**config.mk**
```make
export PLATFORM = asap7
export DESIGN_NAME = digit_serial_sub_add
export DESIGN_NICKNAME = d
export VERILOG_FILES = /design/src/rtl/digit_serial_sub_add.sv
export SDC_FILE = /design/constraint.sdc
export NUM_CORES = 1
export LEC_CHECK = 0
export ABC_CLOCK_PERIOD_IN_PS = 1145
export BUFFER_PORTS_ARGS = -buffer_cell BUFx2_ASAP7_75t_R
export CAP_MARGIN = 20
export CORE_UTILIZATION = 23
export CORNER = TC
export DETAILED_ROUTE_END_ITERATION = 8
export PLACE_DENSITY = 0.38
export SLEW_MARGIN = 20
export SYNTH_ARGS = -nofsm -noshare
export SYNTH_HDL_FRONTEND = slang
export SYNTH_SLANG_ARGS = --single-unit
```
**constraint.sdc**
```tcl
# times in ps, capacitances in fF
create_clock -name clk -period 1145 [get_ports clk]
set_clock_uncertainty 15 [all_clocks]
set_input_delay 229 -clock clk [delete_from_list [all_inputs] [get_ports clk]]
set_output_delay 229 -clock clk [all_outputs]
set_load 0.5 [all_outputs]
```
**src/rtl/digit_serial_sub_add.sv**
```systemverilog
// Digit-serial two's-complement subtractor/adder: DIGIT bits per clock, LSB digit first.
// Optional running-accumulate mode (operand A taken from d_s) enabled by SUBADD_ACCUM_EN.
module digit_serial_sub_add #(
  parameter int WIDTH = 16,
  parameter int DIGIT = 4
) (
  input  logic             clk,
  input  logic             rst,
  input  logic             start,
  input  logic             sub_add,
  input  logic [WIDTH-1:0] a,
  input  logic [WIDTH-1:0] b,
  input  logic             b_cin,
`ifdef SUBADD_ACCUM_EN
  input  logic             acc,
`endif
  output logic             busy,
  output logic             done,
  output logic [WIDTH-1:0] d_s,
  output logic             b_cout,
  output logic             ovf
);

  // state | meaning
  // IDLE  | waiting for start, results held
  // RUN   | one digit computed per cycle, busy=1
  // DONE  | one-cycle done pulse, new start accepted here too

  localparam int N  = WIDTH / DIGIT;
  localparam int CW = (N > 1) ? $clog2(N) : 1;

  if ((DIGIT < 1) || (DIGIT > WIDTH) || ((WIDTH % DIGIT) != 0)) begin : g_param_check
    $error("digit_serial_sub_add: WIDTH must be a positive multiple of DIGIT");
  end

  typedef enum logic [1:0] {IDLE, RUN, DONE} state_t;

  state_t            state, state_nxt;
  logic [WIDTH-1:0]  op_a, op_b;
  logic              op_sub;
  logic              chain;
  logic [CW-1:0]     count;
  logic              accept;
  logic              last_digit;
  logic [DIGIT-1:0]  x_dig, y_dig, dig_sum;
  logic              dig_cout;
  logic [WIDTH-1:0]  a_src;
  logic              new_msb;
  logic              ovf_nxt;

  assign accept     = start && (state != RUN);
  assign last_digit = (count == CW'(N - 1));

`ifdef SUBADD_ACCUM_EN
  assign a_src = acc ? d_s : a;
`else
  assign a_src = a;
`endif

  always_ff @(posedge clk) begin
    if (rst) state <= IDLE;
    else     state <= state_nxt;
  end

  always_comb begin
    state_nxt = state;
    busy      = 1'b0;
    done      = 1'b0;
    case (state)
      IDLE: if (start) state_nxt = RUN;
      RUN: begin
        busy = 1'b1;
        if (last_digit) state_nxt = DONE;
      end
      DONE: begin
        done      = 1'b1;
        state_nxt = start ? RUN : IDLE;
      end
      default: state_nxt = IDLE;
    endcase
  end

  // One digit of ripple sub/add, seeded from the inter-digit chain register
  always_comb begin
    logic c;
    x_dig   = op_a[int'(count) * DIGIT +: DIGIT];
    y_dig   = op_b[int'(count) * DIGIT +: DIGIT];
    dig_sum = '0;
    c       = chain;
    for (int i = 0; i < DIGIT; i++) begin
      dig_sum[i] = x_dig[i] ^ y_dig[i] ^ c;
      if (op_sub) c = (~x_dig[i] & y_dig[i]) | (~x_dig[i] & c) | (y_dig[i] & c);
      else        c = (x_dig[i] & y_dig[i]) | (x_dig[i] & c) | (y_dig[i] & c);
    end
    dig_cout = c;
  end

  assign new_msb = dig_sum[DIGIT-1];
  assign ovf_nxt = op_sub ? ((op_a[WIDTH-1] != op_b[WIDTH-1]) && (new_msb != op_a[WIDTH-1]))
                          : ((op_a[WIDTH-1] == op_b[WIDTH-1]) && (new_msb != op_a[WIDTH-1]));

  always_ff @(posedge clk) begin
    if (rst) begin
      op_a   <= '0;
      op_b   <= '0;
      op_sub <= 1'b0;
      chain  <= 1'b0;
      count  <= '0;
      d_s    <= '0;
      b_cout <= 1'b0;
      ovf    <= 1'b0;
    end else if (accept) begin
      op_a   <= a_src;
      op_b   <= b;
      op_sub <= sub_add;
      chain  <= b_cin;
      count  <= '0;
      d_s    <= '0;
      b_cout <= 1'b0;
      ovf    <= 1'b0;
    end else if (state == RUN) begin
      d_s[int'(count) * DIGIT +: DIGIT] <= dig_sum;
      chain <= dig_cout;
      if (last_digit) begin
        b_cout <= dig_cout;
        ovf    <= ovf_nxt;
      end else begin
        count <= count + CW'(1);
      end
    end
  end

endmodule

```
==> results of run 1 <==
==> cells in the mapped netlist (all sizes together) <==
master | count | area [um2]
DFFHQN | 56 | 16.3
OR2 | 3 | 0.262
INV | 40 | 1.79
BUF | 24 | 2.19
AND3 | 6 | 0.525
MAJ | 4 | 0.525
OA211 | 65 | 7.58
NAND2 | 47 | 4.11
AOI21 | 1 | 0.117
AND2 | 6 | 0.525
XOR2 | 1 | 0.160
AO21 | 29 | 2.55
OR3 | 4 | 0.350
AND4 | 3 | 0.306
OA21 | 4 | 0.408
AO22 | 1 | 0.146
XNOR2 | 11 | 1.76
AOI211 | 5 | 0.875
NOR3 | 1 | 0.160
AO221 | 4 | 0.598
AO211 | 3 | 0.700
NOR2 | 9 | 0.787
OR4 | 3 | 0.306
==> through the flow <==
stage          setup slack (ps)  util (%)  cells  hold WS (ps)  cell area (um2)
5_1_grt                     586      26.8    471          63.6             49.2
3_5_place_dp                647      26.2    464          61.7             48.1
2_1_floorplan               730         -    330          58.5             43.1
6_report                    603      26.8    471          60.4             49.2
3_3_place_gp                645      26.2    464          61.1             48.1
4_1_cts                     598      26.8    471          61.2             49.2
==> final timing paths <==
check / startpoint / end / slack, ps / depth (start not counted)
worst min register to register: chain$_SDFFE_PP0P_ / chain$_SDFFE_PP0P_ / 60 / 2
worst max register to register: count[1]$_SDFFE_PP0P_ / ovf$_SDFFE_PP0P_ / 652 / 10
worst min-delay path: chain$_SDFFE_PP0P_ / chain$_SDFFE_PP0P_ / 60 / 2
worst max-delay path: state[0]$_SDFFE_PP0P_ / busy / 603 / 4
==> power breakdown <==
part	leakage, uW	internal, uW	total (uW)	switching (uW)
sequential	0.0125	62.0	64.7	2.74
combinational	0.0275	17.6	34.7	17.1
clock	0.00162	20.3	39.2	18.8
==> cells by family (layout without fill, tap and decap cells) <==
group	count (synthesis)	in the layout
AO/OA/AOI/OAI	112	112
buffers and inverters	64	105
adder cells (fa/ha/maj)	4	4
flip-flops	56	56
XOR/XNOR	12	12
AND/OR/NAND/NOR	82	82
==> area by class of cell <==
cell class | count | area (um2)
clock buffer | 7 | 1.15
sequential | 56 | 16.3
multi-input combinational | 210 | 22.8
timing repair buffer | 58 | 4.26
inverter | 40 | 1.79
tap | 100 | 2.92
fill | 848 | 135
==> metal layers <==
metal  routed length, um  vias up  share of wire (%)
M7                     0        -                  0
M6                     0        0                  0
M5                    25        0                2.6
M4                    64       28                6.7
M3                   427      101                 44
M2                   444     1578                 46
M1                     -     1227                  -
==> critical path, stage by stage (launching register included) <==
cell and delay (ps):
DFFHQNx1 59, INVx1 20, NAND2x1 79, INVx1 45
BUFx2 32
==> flip-flops by register name, indices dropped and copies added, names as in the netlist, 2 cells and up <==
name and count:
count 2, d_s 16, op_a 16, op_b 16
state 2
==> layout by cell type, fill, tap and decap left out <==
master,count
AOI211x1,5
XNOR2x2,11
OR4x1,3
BUFx10,1
DFFHQNx1,56
OA21x2,4
BUFx3,2
MAJx2,4
AO21x2,1
NOR2x1,9
XOR2x2,1
OR2x2,3
AO211x2,3
NAND2x1,47
AND2x2,6
BUFx2,56
AND3x1,6
AO221x2,1
INVx4,1
AO21x1,28
INVx1,39
AO22x2,1
BUFx4,5
AND4x1,3
BUFx24,1
AOI21x1,1
NOR3x1,1
AO221x1,3
OR3x1,4
OA211x2,65
==> impl_metrics.tcl, run 1 <==
set metrics [dict create \
    grt_use_m2_pct 11.7 \
    areaGrowthSynthToFinish_pct 14.3 \
    syn_avg_cell_area_um2 0.131 \
    power_uw 139 \
    yosys.area_share.adder_pct 1.22 \
    rsz0062_at_grt "no" \
    hold_violations 0 \
    diodes 0 \
    start_kind "flip-flop" \
    critPathCaptureType "output port" \
    synth_nets 367 \
    required_ps 901 \
    power.density_nw_per_um2 2820 \
    grt_pass1_wl_um 1490 \
    use_m3_pct 8.70 \
    synthCells 330 \
    fp.coreArea_um2 184 \
    drtIter0Drc 62 \
    finalSetupTns_ps 0 \
    first_pass_iters 3 \
    globalRoute.busiestLayer "M2" \
    critical_path_arrival_ps 298 \
    start_util_pct 23.4 \
    min_path_type "flip-flop to flip-flop" \
    drt_wl_total_um 961 \
    tightest_slew_ps 217 \
    overflow 0 \
    numClockSinks 56 \
    die_w_um 15.7 \
    die_area_um2 246 \
    postCtsHoldBufs 0 \
    core.rowCount 50 \
    portBuffers 56 \
    synth_xor_area_share_pct 4.47 \
    die_y_um 15.7 \
    via_count 2934 \
    ys_seq_area_share_pct 37.9 \
    cts_buffer_depth 2 \
    post-route-min-period_ps 542 \
    synth-compound-area-share_pct 30.1 \
    clock-root-buffer "BUFx4" \
    grt_max_degree 52 \
    synth-simple-area-share_pct 17.0 \
    setup_viol 0 \
    place.gp.congestion 0.536 \
    slew_viol_final 0 \
    synth_comb_area_leader "compound AO/OA/AOI/OAI gates" \
    path_class "flip-flop to output port" \
    pin_count 57 \
    maxSlewHeadroom_pct 32.1 \
    cts_max_level 2 \
    drc 0 \
    synthDistinctLibCells 29 \
    antenna_left 0 \
    avgViaCountPerCell 6.23 \
    m4_usage_pct 1.97 \
    path_max_fanout 20 \
    track_usage_pct 4.83 \
    worstSkewPairLatency_ps 61 \
    routedWlPerCell_um 2.04 \
    nets 408 \
    cts_resized 0 \
    fin_crit_sh_pct 47.3 \
    peakVddDrop_uv 867 \
    clk_pin_slew_ps 31 \
    numCtsBuffers 5 \
    status "complete, no violations" \
    syn-cell-area_um2 43.1 \
    max_freq_ghz 1.85 \
    leakage_uw 0.0416 \
    cap_violations 0 \
    cts_tree "built" \
    drive_gt1_share_pct 44.7 \
    grt_pass1_vias 2789 \
    ys_seq_elements 56 \
    yosysWarnings 1 \
    hpwl_um 694 \
    postCtsSetupBuffers 0 \
]
Note: power is estimated with default switching activity, not from simulation.
==> run 2, diff against run 1 <==
--- a/config.mk
+++ b/config.mk
@@ -5,13 +5,13 @@
 export SDC_FILE = /design/constraint.sdc
 export NUM_CORES = 1
 export LEC_CHECK = 0
-export ABC_CLOCK_PERIOD_IN_PS = 1145
+export ABC_CLOCK_PERIOD_IN_PS = 498
 export BUFFER_PORTS_ARGS = -buffer_cell BUFx2_ASAP7_75t_R
 export CAP_MARGIN = 20
 export CORE_UTILIZATION = 23
 export CORNER = TC
 export DETAILED_ROUTE_END_ITERATION = 8
-export PLACE_DENSITY = 0.38
+export PLACE_DENSITY = 0.4
 export SLEW_MARGIN = 20
 export SYNTH_ARGS = -nofsm -noshare
 export SYNTH_HDL_FRONTEND = slang
==> constraint.sdc (replaced) <==
# times in ps, capacitances in fF
create_clock -name clk -period 498 [get_ports clk]
set_clock_uncertainty 15 [all_clocks]
set_input_delay 99.6 -clock clk [delete_from_list [all_inputs] [get_ports clk]]
set_output_delay 99.6 -clock clk [all_outputs]
set_load 0.5 [all_outputs]
==> impl_metrics.tcl, run 2 (synthesized netlist as in run 1, its figures left out) <==
set metrics [dict create \
    core.rowCount 50 \
    power.density_nw_per_um2 6050 \
    wl_m2_um 451 \
    drt_wl_total_um 958 \
    diodes 0 \
    rsz0062_at_grt "no" \
    pre_cts_ws_ps 82.4 \
    nFillCells 863 \
    start_util_pct 23.4 \
    avgViaCountPerCell 6.31 \
    crit_path_max_incr_delay_ps 60 \
    overflow 0 \
    clock-root-buffer "BUFx4" \
    max_freq_ghz 2.37 \
    grt_pass1_wl_um 1510 \
    dr_wl_m4_um 70 \
    die_area_um2 246 \
    nets 412 \
    fin_crit_sh_pct 84.9 \
    critPathCaptureType "flip-flop" \
    portBuffers 56 \
    dpl_cell_area_um2 48.4 \
    drive_gt1_share_pct 45.5 \
    required_ps 542 \
    grt_pass1_vias 2790 \
    postCtsSetupBuffers 0 \
    hpwl_um 712 \
    final_cell_mix "OA211x2 (65), BUFx2 (57), DFFHQNx1 (56), NAND2x1 (47), INVx1 (39)" \
    final_common_cell "OA211x2" \
    cts_tree "built" \
    die_w_um 15.7 \
    place.gp.congestion 0.542 \
    slew_viol_final 0 \
    pin_count 57 \
    cap_violations 0 \
    path_max_fanout 25 \
    worstSkewPairLatency_ps 63 \
    start_kind "flip-flop" \
    r2r_slack_ps 75 \
    fin_area_um2 49.2 \
    seq_area_um2 16.3 \
    postCtsHoldBufs 0 \
    areaGrowthSynthToFinish_pct 14.2 \
    crit_slowest_cell "DFFHQNx1" \
    multi_input_area_um2 22.8 \
    antenna_left 0 \
    min_path_type "primary input to flip-flop" \
    path_class "flip-flop to flip-flop" \
    finalSetupTns_ps 0 \
    critical_path_arrival_ps 467 \
    grt_max_degree 41 \
    cts_max_level 2 \
    drtIter0Drc 102 \
    setup_viol 0 \
    setup_slack_ps 75.3 \
    peakVddDrop_uv 1460 \
    cts_resized 0 \
    cp_cell_sequence "BUFx3, NAND2x1, OA211x2, OR4x1, OA21x2, AO22x2, AO221x1, OR4x1, AND4x1, OR3x1" \
    clk_pin_slew_ps 33 \
    hold_violations 0 \
    tightest_slew_ps 154 \
    fp.coreArea_um2 184 \
    top_regs "d_s (16), op_a (16), op_b (16)" \
    drc 0 \
    maxSlewHeadroom_pct 52.0 \
    cpMostUsedCell "OR4x1" \
    leakage_uw 0.0415 \
    routedWlPerCell_um 2.01 \
    numClockSinks 56 \
    via_count 3002 \
    cts_buffer_depth 2 \
    status "complete, no violations" \
    post-route-min-period_ps 423 \
    track_usage_pct 4.84 \
    die_y_um 15.7 \
    numCtsBuffers 5 \
    first_pass_iters 3 \
    m3_wirelength_um 408 \
]
run 2: stage by stage:
stage               util [%]  total power, uW  std cells  hold slack (ps)
finish                  26.8              298        476             33.2
global route            26.8              309        476             31.1
CTS                     26.8              301        476             31.1
detailed placement      26.3              236        468             61.8
global placement        26.3              235        468             61.6
floorplan                  -              222        330             58.5
run 2: worst max-delay path, delay by kind of cell, from the launching register on:
family                 cells  cell delay, ps
AO/OA/AOI/OAI              4             132
buffers and inverters      1              44
flip-flops                 1              60
AND/OR/NAND/NOR            5             165
run 2: final timing paths:
kind / endpoint / startpoint / cells after the start
max reg2reg: ovf$_SDFFE_PP0P_ / count[1]$_SDFFE_PP0P_ / 10
min: chain$_SDFFE_PP0P_ / rst / 2
min reg2reg: chain$_SDFFE_PP0P_ / chain$_SDFFE_PP0P_ / 2
max: ovf$_SDFFE_PP0P_ / count[1]$_SDFFE_PP0P_ / 10
run 2: area by class of cell:
type / instances / area share (%)
multi-input combinational: 210 / 46.3
sequential: 56 / 33.2
timing repair buffer: 62 / 9.37
tap: 100 / 5.93
inverter: 40 / 3.65
clock buffer: 6 / 1.19
clock inverter: 2 / 0.385
run 2: report_power, final:
part | total (uW) | switching (uW) | internal (uW)
Combinational | 80.7 | 39.9 | 40.8
Clock | 68.7 | 46.0 | 22.7
Sequential | 148 | 5.70 | 142
run 2: metal layers:
layer / up-vias / global-route usage (%) / part of all wire (%)
M1: 1236 / - / -
M2: 1633 / 12.2 / 47
M3: 109 / 8.18 / 43
M4: 24 / 2.08 / 7.3
M5: 0 / 1.42 / 2.8
M6: 0 / 0 / 0
M7: - / 0 / 0
==> run 3, diff against run 2 <==
--- a/config.mk
+++ b/config.mk
@@ -5,7 +5,7 @@
 export SDC_FILE = /design/constraint.sdc
 export NUM_CORES = 1
 export LEC_CHECK = 0
-export ABC_CLOCK_PERIOD_IN_PS = 498
+export ABC_CLOCK_PERIOD_IN_PS = 360
 export BUFFER_PORTS_ARGS = -buffer_cell BUFx2_ASAP7_75t_R
 export CAP_MARGIN = 20
 export CORE_UTILIZATION = 23
==> constraint.sdc (replaced) <==
# times in ps, capacitances in fF
create_clock -name clk -period 360 [get_ports clk]
set_clock_uncertainty 15 [all_clocks]
set_input_delay 72 -clock clk [delete_from_list [all_inputs] [get_ports clk]]
set_output_delay 72 -clock clk [all_outputs]
set_load 0.5 [all_outputs]
==> impl_metrics.tcl, run 3 (synthesized netlist as in run 1, its figures left out) <==
set metrics [dict create \
    start_util_pct 23.4 \
    hold_ws_ps 5.80 \
    dr_wl_m4_um 64 \
    grt_pass1_vias 2914 \
    areaGrowthSynthToFinish_pct 20.2 \
    cts_tree "built" \
    violations "negative setup slack" \
    diodes 0 \
    grt_max_degree 52 \
    leakage_uw 0.0459 \
    setup_viol 11 \
    crit_slowest_cell "DFFHQNx1" \
    required_ps 405 \
    hold-path-cell-count 2 \
    final_common_cell "OA211x2" \
    routedWlPerCell_um 1.99 \
    peakVddDrop_uv 2030 \
    drive_gt1_share_pct 49.8 \
    nets 439 \
    critPathCaptureType "flip-flop" \
    overflow 0 \
    core.rowCount 50 \
    path_max_fanout 14 \
    critPathLaunch "count[1]$_SDFFE_PP0P_" \
    hold_violations 0 \
    die_w_um 15.7 \
    cpMostUsedCell "OR4x1" \
    clk_pin_slew_ps 31 \
    pin_count 57 \
    crit_end "ovf$_SDFFE_PP0P_" \
    final_cell_mix "OA211x2 (65), DFFHQNx1 (56), BUFx2 (56), NAND2x1 (46), INVx1 (38)" \
    critical_path_arrival_ps 445 \
    rsz0062_at_grt "yes" \
    clock-root-buffer "BUFx4" \
    max_freq_ghz 2.50 \
    start_kind "flip-flop" \
    drt_wl_total_um 998 \
    cap_violations 0 \
    die_area_um2 246 \
    path_class "flip-flop to flip-flop" \
    drc 0 \
    r2r_start "count[1]$_SDFFE_PP0P_" \
    power_uw 424 \
    wl_m2_um 467 \
    maxSlewHeadroom_pct 63.7 \
    fin_crit_sh_pct 111 \
    crit_path_max_incr_delay_ps 67 \
    place.gp.congestion 0.565 \
    hpwl_um 764 \
    tightest_slew_ps 116 \
    via_count 3077 \
    numClockSinks 56 \
    cts_buffer_depth 2 \
    portBuffers 56 \
    numCtsBuffers 5 \
    antenna_left 0 \
    fp.coreArea_um2 184 \
    post-route-min-period_ps 400 \
    cp_cell_sequence "BUFx6f, NAND2x1, OA211x2, OR4x1, OA21x2, AO22x2, AO221x1, OR4x1, AND4x1, OR3x1" \
    power.density_nw_per_um2 8180 \
    worstSkewPairLatency_ps 63 \
    track_usage_pct 5.07 \
    reg2reg_depth 10 \
    m3_wirelength_um 443 \
    slew_viol_final 0 \
    drtIter0Drc 70 \
    cts_max_level 2 \
    avgViaCountPerCell 6.13 \
    pre_cts_ws_ps -35.8 \
    r2r_slack_ps -40 \
    status "complete, but fails checks" \
    grt_pass1_wl_um 1560 \
    die_y_um 15.7 \
    r2r-end "ovf$_SDFFE_PP0P_" \
    setup_slack_ps -39.7 \
    first_pass_iters 2 \
    top_regs "d_s (16), op_a (16), op_b (16)" \
    min_path_type "primary input to flip-flop" \
]
==> run 3: how the worst min path moves through the flow <==
stage	from	slack (ps)	end
after floorplan	rst	53	chain$_SDFFE_PP0P_
after global placement	chain$_SDFFE_PP0P_	62	chain$_SDFFE_PP0P_
after detailed placement	state[0]$_SDFFE_PP0P_	62	state[0]$_SDFFE_PP0P_
after CTS	rst	4	chain$_SDFFE_PP0P_
after global routing	rst	3	chain$_SDFFE_PP0P_
final	rst	6	chain$_SDFFE_PP0P_
==> run 3: worst max-delay path: cells and delay by family, from the launching register on <==
family	cells	cell delay (ps)
simple gates	5	157
flops	1	67
buf+inv	1	30
compound gates	4	127
==> run 3: through the flow <==
step                      setup TNS [ps]  cell area (um2)  utilization (%)  cells
after CTS                           -241             51.8             28.2    502
final                               -233             51.8             28.2    502
after floorplan                    -48.5             43.2                -    330
after detailed placement            -215             51.0             27.7    495
after global routing                -373             51.8             28.2    502
after global placement              -167             51.0             27.7    495
==> run 3: report_power, final <==
part / leakage, uW / total (uW) / switching [uW] / internal (uW)
registers: 0.0125 / 204 / 7.22 / 197
clock network: 0.000861 / 92.7 / 60.3 / 32.4
logic: 0.0325 / 127 / 59.2 / 67.3
total: 0.0459 / 424 / 127 / 297
==> run 3: cell type report <==
cell class	instances	area, um2
Clock buffer	6	0.627
Multi-Input combinational cell	210	22.9
Tap cell	100	2.92
Inverter	40	1.82
Timing Repair Buffer	89	7.09
Fill cell	882	132
Clock inverter	1	0.102
Sequential cell	56	16.3
==> run 3: timing repair <==
| item | 4_1_cts | 5_1_grt |
|---|---|---|
| resized for setup | 2 | 0 |
| setup endpoints to repair | 11 | 15 |
| setup buffers | 0 | 0 |
| hold buffers | 0 | 0 |
==> run 3: layer usage <==
metal / vias up / part of all wire (%) / track usage [%]
M4: 23 / 6.4 / 1.96
M2: 1667 / 47 / 12.5
M3: 98 / 44 / 9.13
M7: - / 0 / 0
M1: 1289 / - / -
M5: 0 / 2.2 / 1.23
M6: 0 / 0 / 0
